$ cat src/rtl/igbt_pkg.sv
// Shared types and default timing constants for the IGBT pulse scheduler.
package igbt_pkg;

  localparam int CLK_PER_US_DEF = 50;
  localparam int ACK_US_DEF     = 2;

  typedef enum logic [1:0] {
    IDLE,
    ON,
    OFF_WAIT,
    FAULT
  } chan_state_t;

endpackage

$ cat src/rtl/igbt_pulse_chan.sv
// One gate-drive channel: timed on-pulse, status acknowledge supervision and fault latch.
module igbt_pulse_chan
  import igbt_pkg::*;
#(
  parameter int TW     = 24,
  parameter int ACK_US = ACK_US_DEF
) (
  input  logic          sys_clk,
  input  logic          sys_rst_n,
  input  logic          tick,
  input  logic          start,
  input  logic [TW-1:0] on_us,
  input  logic          abort,
  input  logic          status,
  input  logic          fault_clr,
  output logic          en,
  output logic          busy,
  output logic          fault,
  output logic          done_pulse
);

  localparam int AW = $clog2(ACK_US + 1);
  localparam logic [AW-1:0] ACK_MAX = AW'(ACK_US);

  chan_state_t   state, state_nxt;
  logic [TW-1:0] on_cnt, on_cnt_nxt;
  logic [AW-1:0] ack_cnt, ack_cnt_nxt, ack_inc;
  logic          seen, seen_nxt;
  logic          done_nxt;

  always_ff @(posedge sys_clk or negedge sys_rst_n) begin
    if (!sys_rst_n) begin
      state      <= IDLE;
      on_cnt     <= '0;
      ack_cnt    <= '0;
      seen       <= 1'b0;
      done_pulse <= 1'b0;
    end else begin
      state      <= state_nxt;
      on_cnt     <= on_cnt_nxt;
      ack_cnt    <= ack_cnt_nxt;
      seen       <= seen_nxt;
      done_pulse <= done_nxt;
    end
  end

  // Ack counter value including this cycle's tick, so the window closes on the tick itself.
  always_comb begin
    ack_inc = ack_cnt;
    if (tick && ack_cnt != ACK_MAX) ack_inc = ack_cnt + 1'b1;
  end

  always_comb begin
    state_nxt   = state;
    on_cnt_nxt  = on_cnt;
    ack_cnt_nxt = ack_cnt;
    seen_nxt    = seen;
    done_nxt    = 1'b0;
    case (state)
      IDLE: begin
        if (status) begin
          state_nxt = FAULT;
        end else if (start) begin
          if (on_us == '0) begin
            done_nxt = 1'b1;
          end else begin
            state_nxt   = ON;
            on_cnt_nxt  = on_us;
            ack_cnt_nxt = '0;
            seen_nxt    = 1'b0;
          end
        end
      end
      ON: begin
        if (tick && on_cnt != '0) on_cnt_nxt = on_cnt - 1'b1;
        if (!seen) ack_cnt_nxt = ack_inc;
        if (status) seen_nxt = 1'b1;
        // Status dropping after it rose, or never rising within the window, is a fault.
        if ((seen && !status) || (!seen && !status && ack_inc == ACK_MAX)) begin
          state_nxt = FAULT;
        end else if (abort || on_cnt_nxt == '0) begin
          state_nxt   = OFF_WAIT;
          ack_cnt_nxt = '0;
        end
      end
      OFF_WAIT: begin
        if (!status) begin
          state_nxt = IDLE;
          done_nxt  = 1'b1;
        end else begin
          ack_cnt_nxt = ack_inc;
          if (ack_inc == ACK_MAX) state_nxt = FAULT;
        end
      end
      FAULT: begin
        if (fault_clr && !status) state_nxt = IDLE;
      end
      default: state_nxt = IDLE;
    endcase
  end

  assign en    = (state == ON);
  assign busy  = (state != IDLE);
  assign fault = (state == FAULT);

endmodule

$ cat src/rtl/igbt_pulse_sched.sv
// Command-side IGBT pulse scheduler: shared µs prescaler, request decode and per-channel supervisors.
module igbt_pulse_sched
  import igbt_pkg::*;
#(
  parameter int NCH        = 5,
  parameter int CLK_PER_US = CLK_PER_US_DEF,
  parameter int TW         = 24,
  parameter int ACK_US     = ACK_US_DEF
) (
  input  logic           sys_clk,
  input  logic           sys_rst_n,
  input  logic           cmd_valid,
  output logic           cmd_ready,
  input  logic [2:0]     cmd_ch,
  input  logic [TW-1:0]  cmd_on_us,
  input  logic           abort,
  output logic [NCH-1:0] IGBT_on_EN,
  input  logic [NCH-1:0] IGBT_status,
  output logic [NCH-1:0] busy,
  output logic [NCH-1:0] done_pulse,
  output logic [NCH-1:0] fault,
  input  logic           fault_clr,
  output logic           cmd_err
);

  localparam int PW = (CLK_PER_US > 1) ? $clog2(CLK_PER_US) : 1;
  localparam logic [PW-1:0] PRESC_MAX = PW'(CLK_PER_US - 1);

  logic [PW-1:0]  presc;
  logic           tick;
  logic           ch_oor;
  logic           sel_free;
  logic           accept;
  logic [NCH-1:0] start;

  always_ff @(posedge sys_clk or negedge sys_rst_n) begin
    if (!sys_rst_n)   presc <= '0;
    else if (tick)    presc <= '0;
    else              presc <= presc + 1'b1;
  end

  assign tick = (presc == PRESC_MAX);

  // Out-of-range requests are always taken so the requester never stalls; they are dropped.
  assign ch_oor = ({1'b0, cmd_ch} >= 4'(NCH));

  always_comb begin
    sel_free = 1'b0;
    start    = '0;
    for (int i = 0; i < NCH; i++) begin
      if (cmd_ch == 3'(i)) begin
        sel_free = !busy[i] && !fault[i];
        start[i] = accept && !ch_oor;
      end
    end
  end

  assign cmd_ready = !abort && (ch_oor || sel_free);
  assign accept    = cmd_valid && cmd_ready;

  always_ff @(posedge sys_clk or negedge sys_rst_n) begin
    if (!sys_rst_n) cmd_err <= 1'b0;
    else            cmd_err <= accept && ch_oor;
  end

  for (genvar g = 0; g < NCH; g++) begin : g_chan
    igbt_pulse_chan #(
      .TW     (TW),
      .ACK_US (ACK_US)
    ) u_chan (
      .sys_clk    (sys_clk),
      .sys_rst_n  (sys_rst_n),
      .tick       (tick),
      .start      (start[g]),
      .on_us      (cmd_on_us),
      .abort      (abort),
      .status     (IGBT_status[g]),
      .fault_clr  (fault_clr),
      .en         (IGBT_on_EN[g]),
      .busy       (busy[g]),
      .fault      (fault[g]),
      .done_pulse (done_pulse[g])
    );
  end

endmodule
$ cat config.mk
export PLATFORM = asap7
export DESIGN_NAME = igbt_pulse_sched
export DESIGN_NICKNAME = d
export VERILOG_FILES = /design/src/rtl/igbt_pkg.sv /design/src/rtl/igbt_pulse_chan.sv /design/src/rtl/igbt_pulse_sched.sv
export SDC_FILE = /design/constraint.sdc
export NUM_CORES = 1
export LEC_CHECK = 0
export BUFFER_PORTS_ARGS = -buffer_cell BUFx3_ASAP7_75t_R
export CAP_MARGIN = 20
export CORE_MARGIN = 1
export CORE_UTILIZATION = 35
export CORNER = TC
export DETAILED_ROUTE_END_ITERATION = 10
export PLACE_DENSITY = 0.63
export SLEW_MARGIN = 25
export SYNTH_ARGS = -nofsm -noshare
export SYNTH_HDL_FRONTEND = slang
export SYNTH_SLANG_ARGS = --single-unit
$ cat constraint.sdc
# times in ps, capacitances in fF
create_clock -name sys_clk -period 870 [get_ports sys_clk]
set_clock_uncertainty 5 [all_clocks]
set_input_delay 87 -clock sys_clk [delete_from_list [all_inputs] [get_ports sys_clk]]
set_output_delay 87 -clock sys_clk [all_outputs]
set_load 2 [all_outputs]
==> results of run 1 <==
[Yosys cell counts]
cell / instances / area share, %
OR5x1_ASAP7_75t_R: 11 / 0.72
OA22x2_ASAP7_75t_R: 4 / 0.33
XOR2x2_ASAP7_75t_R: 19 / 1.7
AO22x1_ASAP7_75t_R: 16 / 1.2
AOI211x1_ASAP7_75t_R: 7 / 0.69
OAI22x1_ASAP7_75t_R: 11 / 0.90
AND3x1_ASAP7_75t_R: 96 / 4.7
NOR3x1_ASAP7_75t_R: 2 / 0.18
BUFx4f_ASAP7_75t_R: 1 / 0.066
OAI21x1_ASAP7_75t_R: 40 / 2.6
AND4x1_ASAP7_75t_R: 70 / 4.0
OA21x2_ASAP7_75t_R: 55 / 3.2
AND5x1_ASAP7_75t_R: 24 / 1.6
AO211x2_ASAP7_75t_R: 1 / 0.13
AND3x2_ASAP7_75t_R: 1 / 0.057
AOI21x1_ASAP7_75t_R: 58 / 3.8
AOI221x1_ASAP7_75t_R: 4 / 0.46
NAND3x1_ASAP7_75t_R: 11 / 0.99
AND2x2_ASAP7_75t_R: 68 / 3.3
XNOR2x2_ASAP7_75t_R: 38 / 3.4
AO31x2_ASAP7_75t_R: 5 / 0.66
AO221x1_ASAP7_75t_R: 29 / 2.4
INVx1_ASAP7_75t_R: 112 / 2.8
OR2x2_ASAP7_75t_R: 21 / 1.0
AOI22x1_ASAP7_75t_R: 14 / 1.1
OR4x1_ASAP7_75t_R: 8 / 0.46
AO21x1_ASAP7_75t_R: 154 / 7.6
NOR2x1_ASAP7_75t_R: 50 / 2.5
OR3x1_ASAP7_75t_R: 32 / 1.6
BUFx2_ASAP7_75t_R: 90 / 3.7
NAND2x1_ASAP7_75t_R: 73 / 3.6
BUFx3_ASAP7_75t_R: 7 / 0.34
AO32x1_ASAP7_75t_R: 38 / 2.5
OR2x6_ASAP7_75t_R: 1 / 0.098
DFFASRHQNx1_ASAP7_75t_R: 157 / 33
TIEHIx1_ASAP7_75t_R: 1 / 0.025
OA31x2_ASAP7_75t_R: 2 / 0.25
AO222x2_ASAP7_75t_R: 5 / 0.49
OA211x2_ASAP7_75t_R: 20 / 1.3
BUFx6f_ASAP7_75t_R: 3 / 0.25
[where the power goes]
group | switching, mW | internal, mW | leakage (nW) | total [mW]
clock network | 0.103 | 0.154 | 10.7 | 0.257
logic | 0.405 | 0.379 | 106 | 0.784
registers | 0.118 | 0.282 | 25.7 | 0.400
[logic make-up after synthesis]
family / Yosys count / synth area share (%)
other: 1 / 0.0246
AO/OA/AOI/OAI: 463 / 29.5
XOR/XNOR: 57 / 5.13
flip-flops: 157 / 33.4
buffers and inverters: 213 / 7.09
AND/OR/NAND/NOR: 468 / 24.8
[sequential cells by signal, indices dropped and copies added (netlist names)]
register and flops:
g_chan.u_chan.seen 5, g_chan.u_chan.on_cnt 120, g_chan.u_chan.ack_cnt 10, g_chan.u_chan.done_pulse 5, cmd_err 1, g_chan.u_chan.state 10, presc 6
[path summary, 6_finish.rpt]
| kind | to | slack [ps] | cells after the start |
|---|---|---|---|
| worst min-delay path | g_chan[2].u_chan.on_cnt[6] | 15 | 1 |
| worst min register to register | g_chan[2].u_chan.on_cnt[7] | 54 | 1 |
| max in group asynchronous | g_chan[1].u_chan.state[1] | 673 | 3 |
| worst max-delay path | IGBT_on_EN[3] | 317 | 4 |
| worst max register to register | g_chan[4].u_chan.ack_cnt[1] | 333 | 10 |
| min in group sys_clk | g_chan[0].u_chan.done_pulse | 18 | 2 |
[metrics by stage]
step / worst slack [ps] / utilization [%]
after CTS: 301 / 38.7
after global routing: 296 / 38.9
after global placement: 305 / 37.2
final: 317 / 38.9
after floorplan: 405 / -
after detailed placement: 303 / 37.3
[per-layer routing]
metal  up-vias  GRT usage, %  part of all wire [%]
M7           -             0                     0
M6           0             0                     0
M5           2          1.80                   2.0
M4          76          2.06                    11
M3         977          17.7                    48
M2        8256          23.4                    39
M1        5110             -                     -
[final cells by class]
type / instances / area share, %
multi-input combinational: 988 / 54.0
timing repair buffer: 71 / 3.47
clock inverter: 10 / 0.587
sequential: 157 / 30.3
clock buffer: 22 / 3.13
inverter: 112 / 2.50
tie: 157 / 3.50
tap: 166 / 2.47
==> impl_table.tex, run 1 <==
\begin{tabular}{lr}
\hline
Metric & Value \\
\hline
\multicolumn{2}{l}{\textbf{Run status}} \\
Run status & finished clean \\
\multicolumn{2}{l}{\textbf{Power and ir drop}} \\
Worst VDD drop & 2.18 mV \\
Power density cells & 7350 nW/um\^{}2 \\
Power, Total & 1.44 mW \\
LEAKAGE & 142 nW \\
\multicolumn{2}{l}{\textbf{Yosys}} \\
Avg Synthesized Cell Area & 0.131 um\^{}2 \\
Unique cell type count in the Yosys netlist & 40 \\
Synth Warn \# & 1 \\
Flop and latch count out of synthesis & 157 \\
Synth Instances & 1,359 \\
Cell area after synthesis & 178 um\^{}2 \\
Proportion of synthesized chip area in sequential cells & 33.4\% \\
\multicolumn{2}{l}{\textbf{Timing}} \\
Final Setup Violations & 0 \\
Max Fclk & 1.81 GHz \\
Min Hold Slack & 14.7 ps \\
RSZ-0062 raised after global routing & false \\
Post-layout min period & 553 ps \\
Setup Total Neg Slack & 0 ps \\
Actual slew at the worst max-slew pin & 223 ps \\
Final clock period utilization by the worst path & 63.6\% \\
Number of slew-limit violations in the final report & 0 \\
Headroom to the max-slew limit & 30.2\% \\
Number of hold-slack violations in the final timing report & 0 \\
\multicolumn{2}{l}{\textbf{Finish}} \\
Total area of sequential cells & 59.5 um\^{}2 \\
Fraction of final layout cells with drive strength greater than 1 & 22.6\% \\
Net count of the finished layout & 1,541 \\
Leading cell types in the layout, fill and taps excluded & DFFASRHQNx1\_ASAP7\_75t\_R (157), TIEHIx1\_ASAP7\_75t\_R (157), AO21x1\_ASAP7\_75t\_R (154) \\
Filler cells & 2,430 \\
Area taken by multi-input logic gates & 106 um\^{}2 \\
Post-route design area & 196 um\^{}2 \\
Non-filler cells, final & 1,683 \\
\# diodes & 0 \\
Area growth from synthesis to final layout & 10.1\% \\
\multicolumn{2}{l}{\textbf{GRT}} \\
Total overflow reported by the global router & 0 \\
Pin count of the biggest net entering global routing & 101 \\
Via count of the first global-routing pass & 12,300 \\
Overall global routing resource usage & 9.18\% \\
First-pass GRT wire length & 7.05 mm \\
\multicolumn{2}{l}{\textbf{Placement}} \\
Placed Area & 188 um\^{}2 \\
Final estimated routing congestion in global placement & 0.588 \\
Port Buf Inserts & 58 \\
Number of cells after detailed placement & 1,648 \\
Post-DP HPWL & 3.27 mm \\
\multicolumn{2}{l}{\textbf{Clock tree}} \\
Total of cells resized after clock tree synthesis & 0 \\
Sink count of the clock tree & 157 \\
Total CTS buffers & 17 \\
Clock-pin slew on the worst setup and hold paths & 14 ps \\
H-tree Lvls & 4 \\
TritonCTS clock tree & built \\
Source-to-sink clock delay at the later pin of the worst-skew pair & 83 ps \\
Number of buffers added to fix hold violations after cts & 0 \\
Clk root buf & BUFx8\_ASAP7\_75t\_R \\
Setup Fix Bufs, Post-CTS & 0 \\
Maximum buffer depth of the clock tree & 2 \\
\multicolumn{2}{l}{\textbf{Detailed routing}} \\
M3 wire length & 2.24 mm \\
WL/cell & 2.78 um \\
Total via count in the routed design & 14,400 \\
Post-detailed-route count of antenna-violating nets & 0 \\
Total routed wire length on the M2 layer & 1.84 mm \\
Routed Wire Length & 4.68 mm \\
Post-route DRC violation count & 0 \\
Routed wire length on M4 & 500 um \\
First DRT Iteration DRCs & 429 \\
First-pass iteration count of the detailed router & 4 \\
Average vias per placed instance & 8.57 \\
\multicolumn{2}{l}{\textbf{Setup path}} \\
CP startpoint & g\_chan[3].u\_chan.state[0] \\
Cell with the largest stage delay on the worst path & INVx1\_ASAP7\_75t\_R \\
Setup crit end kind & output pin \\
Kind of cell with the highest combined delay on the critical path & buffers and inverters \\
Critical path class & reg2out \\
Cell breakdown of the critical path & INVx1 > NAND2x1 > INVx1 > BUFx3 \\
Maximum single-stage delay on the critical path & 109 ps \\
Endpoint arrival time on the critical path & 461 ps \\
Crit path required time & 778 ps \\
Total buffers and inverters traversed by the critical path & 3 \\
Category of the worst setup path launch point & flop \\
CP max FO & 18 \\
Most repeated library cell on the critical path & INVx1\_ASAP7\_75t\_R \\
Launch point of the worst reg-to-reg path & presc[0] \\
\multicolumn{2}{l}{\textbf{Min path}} \\
Class of the worst hold path & in2async \\
\multicolumn{2}{l}{\textbf{Floorplanning}} \\
Core region area & 505 um\^{}2 \\
Area enclosed by the die boundary & 603 um\^{}2 \\
Effective utilization at floorplan & 35.3\% \\
Total number of placement rows & 83 \\
Horiz. Die Dim & 24.6 um \\
Die extent in y & 24.6 um \\
Ports placed on the boundary & 59 \\
\multicolumn{2}{l}{\textbf{Run}} \\
Number of maximum-capacitance constraint violations & 0 \\
\hline
\end{tabular}
Power figures use the tool's default switching activity.
==> run 2: changes to the inputs <==
PLACE_DENSITY = 0.64   (was 0.63)
clock period = 509 ps   (was 870 ps; I/O delays follow)
==> impl_table.tex, run 2 (synthesis results as in run 1) <==
\begin{tabular}{lr}
\hline
Metric & Value \\
\hline
\multicolumn{2}{l}{\textbf{Timing}} \\
Final Setup Violations & 0 \\
Post-layout min period & 485 ps \\
RSZ-0062 raised after global routing & false \\
Number of slew-limit violations in the final report & 0 \\
Final clock period utilization by the worst path & 95.2\% \\
Actual slew at the worst max-slew pin & 195 ps \\
Setup Total Neg Slack & 0 ps \\
Number of hold-slack violations in the final timing report & 0 \\
Max Fclk & 2.06 GHz \\
Headroom to the max-slew limit & 39.2\% \\
Setup WS post-layout & 24.4 ps \\
Min Hold Slack & 4.01 ps \\
\multicolumn{2}{l}{\textbf{Floorplanning}} \\
Core region area & 505 um\^{}2 \\
Die extent in y & 24.6 um \\
Effective utilization at floorplan & 35.3\% \\
Area enclosed by the die boundary & 603 um\^{}2 \\
Horiz. Die Dim & 24.6 um \\
Total number of placement rows & 83 \\
Ports placed on the boundary & 59 \\
\multicolumn{2}{l}{\textbf{Finish}} \\
Non-filler cells, final & 1,745 \\
Leading cell types in the layout, fill and taps excluded & DFFASRHQNx1\_ASAP7\_75t\_R (157), TIEHIx1\_ASAP7\_75t\_R (157), AO21x1\_ASAP7\_75t\_R (154) \\
Post-route design area & 203 um\^{}2 \\
Filler cells & 2,483 \\
Fraction of final layout cells with drive strength greater than 1 & 25.6\% \\
Area growth from synthesis to final layout & 14.0\% \\
Net count of the finished layout & 1,603 \\
Flip-flop count of the largest register, all copies and words added & 120 \\
Final core occ & 40.2\% \\
Register bank with the most flops & g\_chan.u\_chan.on\_cnt \\
Largest regs & g\_chan.u\_chan.on\_cnt: 120 flops, g\_chan.u\_chan.ack\_cnt: 10 flops, g\_chan.u\_chan.state: 10 flops \\
\# diodes & 0 \\
\multicolumn{2}{l}{\textbf{Power and ir drop}} \\
Power, Total & 2.52 mW \\
Power density cells & 12,400 nW/um\^{}2 \\
LEAKAGE & 149 nW \\
Worst VDD drop & 3.70 mV \\
\multicolumn{2}{l}{\textbf{Placement}} \\
Post-DP HPWL & 3.35 mm \\
Placed Area & 192 um\^{}2 \\
Port Buf Inserts & 58 \\
Final estimated routing congestion in global placement & 0.617 \\
Dpl ws & 33.8 ps \\
Number of cells after detailed placement & 1,687 \\
\multicolumn{2}{l}{\textbf{Run}} \\
Number of maximum-capacitance constraint violations & 0 \\
\multicolumn{2}{l}{\textbf{Clock tree}} \\
Clk root buf & BUFx8\_ASAP7\_75t\_R \\
TritonCTS clock tree & built \\
Clock-pin slew on the worst setup and hold paths & 16 ps \\
Sink count of the clock tree & 157 \\
Maximum buffer depth of the clock tree & 2 \\
Total CTS buffers & 17 \\
Setup Fix Bufs, Post-CTS & 0 \\
H-tree Lvls & 4 \\
Source-to-sink clock delay at the later pin of the worst-skew pair & 84 ps \\
Number of buffers added to fix hold violations after cts & 23 \\
Total of cells resized after clock tree synthesis & 0 \\
\multicolumn{2}{l}{\textbf{GRT}} \\
First-pass GRT wire length & 7.13 mm \\
Overall global routing resource usage & 9.24\% \\
Via count of the first global-routing pass & 12,800 \\
Total overflow reported by the global router & 0 \\
Pin count of the biggest net entering global routing & 71 \\
\multicolumn{2}{l}{\textbf{Detailed routing}} \\
First DRT Iteration DRCs & 355 \\
Routed Wire Length & 4.71 mm \\
Average vias per placed instance & 8.49 \\
First-pass iteration count of the detailed router & 4 \\
Post-route DRC violation count & 0 \\
Total via count in the routed design & 14,800 \\
WL/cell & 2.70 um \\
Post-detailed-route count of antenna-violating nets & 0 \\
\multicolumn{2}{l}{\textbf{Min path}} \\
Instance count along the most critical hold path & 2 \\
Class of the worst hold path & in2reg \\
\multicolumn{2}{l}{\textbf{Setup path}} \\
Endpoint arrival time on the critical path & 554 ps \\
Crit path required time & 578 ps \\
Category of the worst setup path launch point & flop \\
Worst Reg2Reg Path Length in Cells & 9 \\
Critical path class & reg2reg \\
Setup crit end kind & flop \\
CP max FO & 15 \\
Worst setup slack for register-to-register paths & 24 ps \\
\multicolumn{2}{l}{\textbf{Run status}} \\
Run status & finished clean \\
\hline
\end{tabular}
## run 2: changes by cell type in the layout (fill, tap and decap cells not counted), sizes merged
cell	previous run	this run
INV	121	116
CKINVDC	1	11
BUF	93	150
## run 2: path summary, 6_finish.rpt
kind                                             from                           to
max reg2reg                                  presc[3]  g_chan[1].u_chan.ack_cnt[1]
min                                     cmd_on_us[18]  g_chan[2].u_chan.on_cnt[18]
max                                          presc[3]  g_chan[1].u_chan.ack_cnt[1]
max in group asynchronous                   sys_rst_n   g_chan[1].u_chan.on_cnt[4]
min reg2reg                g_chan[2].u_chan.on_cnt[7]   g_chan[2].u_chan.on_cnt[7]
min in group asynchronous                   sys_rst_n   g_chan[2].u_chan.on_cnt[6]
## run 2: layer usage
metal / global-route usage [%] / vias up / wire length, um
M7: 0 / - / 0
M2: 22.5 / 8471 / 1800
M1: - / 5234 / -
M6: 0.102 / 0 / 5
M5: 1.20 / 2 / 52
M4: 2.78 / 59 / 553
M3: 18.5 / 1041 / 2310
## run 2: where the power goes
group	switching [mW]	leakage, nW	internal (mW)	total [mW]
Clock	0.203	11.0	0.247	0.450
Combinational	0.745	113	0.680	1.42
Sequential	0.159	25.7	0.481	0.640
Total	1.11	149	1.41	2.52
## run 2: layout make-up
class	instances	area [um^2]	share of cell area, %
flip-flops and latches	157	59.5	29.3
well taps	166	4.84	2.38
inverters	112	4.90	2.41
clock buffers	17	5.31	2.61
tie cells	157	6.87	3.38
clock inverters	15	4.08	2.01
repair buffers	133	11.6	5.72
multi-input cells	988	106	52.2
## run 2: worst max-delay path, stage by stage, from the launching register on
cell and delay [ps]:
DFFASRHQNx1_ASAP7_75t_R 73, AND3x1_ASAP7_75t_R 41, AND3x1_ASAP7_75t_R 61, OA31x2_ASAP7_75t_R 66, AND4x1_ASAP7_75t_R 51, XNOR2x2_ASAP7_75t_R 39, OR5x1_ASAP7_75t_R 49, OAI21x1_ASAP7_75t_R 27
AOI221x1_ASAP7_75t_R 24, OR3x1_ASAP7_75t_R 34
==> run 3: changes to the inputs <==
BUFFER_PORTS_ARGS = not set   (was -buffer_cell BUFx3_ASAP7_75t_R)
DONT_BUFFER_PORTS = 1   (was not set)
PLACE_DENSITY = 0.63   (was 0.64)
==> impl_table.tex, run 3 (synthesis results as in run 1) <==
\begin{tabular}{lr}
\hline
Metric & Value \\
\hline
\multicolumn{2}{l}{\textbf{Clock tree}} \\
TritonCTS clock tree & built \\
Clk root buf & BUFx8\_ASAP7\_75t\_R \\
H-tree Lvls & 4 \\
Sink count of the clock tree & 157 \\
Total CTS buffers & 17 \\
Clock-pin slew on the worst setup and hold paths & 13 ps \\
Source-to-sink clock delay at the later pin of the worst-skew pair & 82 ps \\
Setup Fix Bufs, Post-CTS & 0 \\
Maximum buffer depth of the clock tree & 2 \\
Number of buffers added to fix hold violations after cts & 55 \\
\multicolumn{2}{l}{\textbf{Timing}} \\
Headroom to the max-slew limit & 39.7\% \\
Final clock period utilization by the worst path & 96.9\% \\
Setup Total Neg Slack & 0 ps \\
Actual slew at the worst max-slew pin & 193 ps \\
RSZ-0062 raised after global routing & false \\
Number of slew-limit violations in the final report & 0 \\
Max Fclk & 2.03 GHz \\
Number of hold-slack violations in the final timing report & 0 \\
Post-layout min period & 493 ps \\
Final Setup Violations & 0 \\
\multicolumn{2}{l}{\textbf{Min path}} \\
Instance count along the most critical hold path & 3 \\
Destination of the worst hold path & g\_chan[1].u\_chan.on\_cnt[21] \\
Critical hold path startpoint & cmd\_on\_us[21] \\
Class of the worst hold path & in2reg \\
\multicolumn{2}{l}{\textbf{Setup path}} \\
Maximum single-stage delay on the critical path & 80 ps \\
Critical path class & reg2reg \\
Most repeated library cell on the critical path & AND4x1\_ASAP7\_75t\_R \\
Launch point of the worst reg-to-reg path & g\_chan[4].u\_chan.on\_cnt[1] \\
Crit path required time & 565 ps \\
Setup crit end kind & flop \\
Cell with the largest stage delay on the worst path & DFFASRHQNx1\_ASAP7\_75t\_R \\
Worst Reg2Reg Path Length in Cells & 11 \\
Category of the worst setup path launch point & flop \\
Endpoint arrival time on the critical path & 549 ps \\
CP max FO & 11 \\
Kind of cell with the highest combined delay on the critical path & simple AND/OR/NAND/NOR gates \\
Cell breakdown of the critical path & AND4x1 > AND4x1 > AOI21x1 > BUFx3 > AO31x2 > AO222x2 > OR5x1 > AND3x1 > NOR2x1 > OA22x2 > BUFx2 \\
Worst setup slack for register-to-register paths & 16 ps \\
R2r endpoint & g\_chan[4].u\_chan.state[1] \\
Total buffers and inverters traversed by the critical path & 2 \\
\multicolumn{2}{l}{\textbf{Detailed routing}} \\
Average vias per placed instance & 8.78 \\
Post-detailed-route count of antenna-violating nets & 0 \\
Post-route DRC violation count & 0 \\
Total via count in the routed design & 15,100 \\
WL/cell & 2.95 um \\
Routed Wire Length & 5.06 mm \\
First DRT Iteration DRCs & 509 \\
First-pass iteration count of the detailed router & 4 \\
\multicolumn{2}{l}{\textbf{Finish}} \\
Area growth from synthesis to final layout & 11.3\% \\
Net count of the finished layout & 1,573 \\
\# diodes & 0 \\
Flip-flop count of the largest register, all copies and words added & 120 \\
Post-route design area & 198 um\^{}2 \\
Register bank with the most flops & g\_chan.u\_chan.on\_cnt \\
Filler cells & 2,486 \\
Leading cell types in the layout, fill and taps excluded & DFFASRHQNx1\_ASAP7\_75t\_R (157), TIEHIx1\_ASAP7\_75t\_R (157), AO21x1\_ASAP7\_75t\_R (154) \\
Largest regs & g\_chan.u\_chan.on\_cnt: 120 flops, g\_chan.u\_chan.ack\_cnt: 10 flops, g\_chan.u\_chan.state: 10 flops \\
Fraction of final layout cells with drive strength greater than 1 & 24.2\% \\
\multicolumn{2}{l}{\textbf{Power and ir drop}} \\
LEAKAGE & 145 nW \\
Worst VDD drop & 3.55 mV \\
Power density cells & 12,500 nW/um\^{}2 \\
\multicolumn{2}{l}{\textbf{Floorplanning}} \\
Die extent in y & 24.6 um \\
Area enclosed by the die boundary & 603 um\^{}2 \\
Core region area & 505 um\^{}2 \\
Total number of placement rows & 83 \\
Horiz. Die Dim & 24.6 um \\
Ports placed on the boundary & 59 \\
Effective utilization at floorplan & 35.3\% \\
\multicolumn{2}{l}{\textbf{GRT}} \\
First-pass GRT wire length & 7.48 mm \\
Total overflow reported by the global router & 0 \\
Overall global routing resource usage & 9.92\% \\
Pin count of the biggest net entering global routing & 158 \\
Via count of the first global-routing pass & 12,600 \\
\multicolumn{2}{l}{\textbf{Run status}} \\
Run status & finished clean \\
\multicolumn{2}{l}{\textbf{Placement}} \\
Port Buf Inserts & 0 \\
Final estimated routing congestion in global placement & 0.594 \\
Post-DP HPWL & 3.31 mm \\
Placed Area & 186 um\^{}2 \\
\multicolumn{2}{l}{\textbf{Run}} \\
Number of maximum-capacitance constraint violations & 0 \\
\hline
\end{tabular}
## run 3: cell count changes in the layout (fill, tap and decap cells not counted), sizes merged
cell,change
CKINVDC,-11
INV,+4
BUF,-23
## run 3: metal layers
layer | up-vias | track usage (%) | wire [um]
M5 | 2 | 1.53 | 85
M4 | 78 | 3.21 | 687
M1 | 5174 | - | -
M6 | 0 | 0 | 1
M3 | 1223 | 19.4 | 2440
M7 | - | 0 | 0
M2 | 8575 | 24.3 | 1850
## run 3: report_power, final
part	internal (mW)	leakage [nW]	switching, mW
sequential	0.482	25.7	0.163
combinational	0.661	109	0.741
clock	0.268	10.6	0.168
total	1.41	145	1.07
## run 3: final cells by class
type	instances	area, um^2	share of cell area (%)
inverters	112	4.90	2.47
clock buffers	24	6.39	3.22
flip-flops and latches	157	59.5	30.0
well taps	166	4.84	2.44
clock inverters	8	0.656	0.331
multi-input cells	988	106	53.4
repair buffers	103	9.10	4.59
tie cells	157	6.87	3.47
## run 3: worst max-delay path by stage
stage                                   to  slack, ps  depth (start not counted)                  startpoint
4_1_cts          g_chan[4].u_chan.state[1]         20                         11                    presc[0]
5_1_grt          g_chan[4].u_chan.state[1]          8                         11                    presc[0]
6_report         g_chan[4].u_chan.state[1]         16                         11  g_chan[4].u_chan.on_cnt[1]
3_5_place_dp     g_chan[3].u_chan.state[1]         39                         10                    presc[2]
3_3_place_gp   g_chan[1].u_chan.ack_cnt[0]         42                          9  g_chan[1].u_chan.on_cnt[1]
2_1_floorplan    g_chan[0].u_chan.state[0]         68                         11  g_chan[0].u_chan.on_cnt[0]
## run 3: worst register-to-register path: cells and delay by family (launching register included)
kind                   cells  stage delay [ps]
flip-flops                 1               80
buffers and inverters      2               56
AO/OA/AOI/OAI              4              120
AND/OR/NAND/NOR            5              213
## run 3: stage by stage
| stage | power [mW] | hold slack, ps | std cells | setup WS [ps] | utilization (%) |
|---|---|---|---|---|---|
| 5_1_grt | 2.56 | 0.773 | 1715 | 7.93 | 39.3 |
| 6_report | 2.48 | 1.49 | 1715 | 15.9 | 39.3 |
| 2_1_floorplan | 1.87 | 24.7 | 1515 | 67.5 | - |
| 4_1_cts | 2.46 | 0.291 | 1711 | 19.8 | 39.1 |
| 3_3_place_gp | 1.98 | 31.8 | 1624 | 42.2 | 36.9 |
| 3_5_place_dp | 1.99 | 31.4 | 1624 | 38.8 | 36.9 |
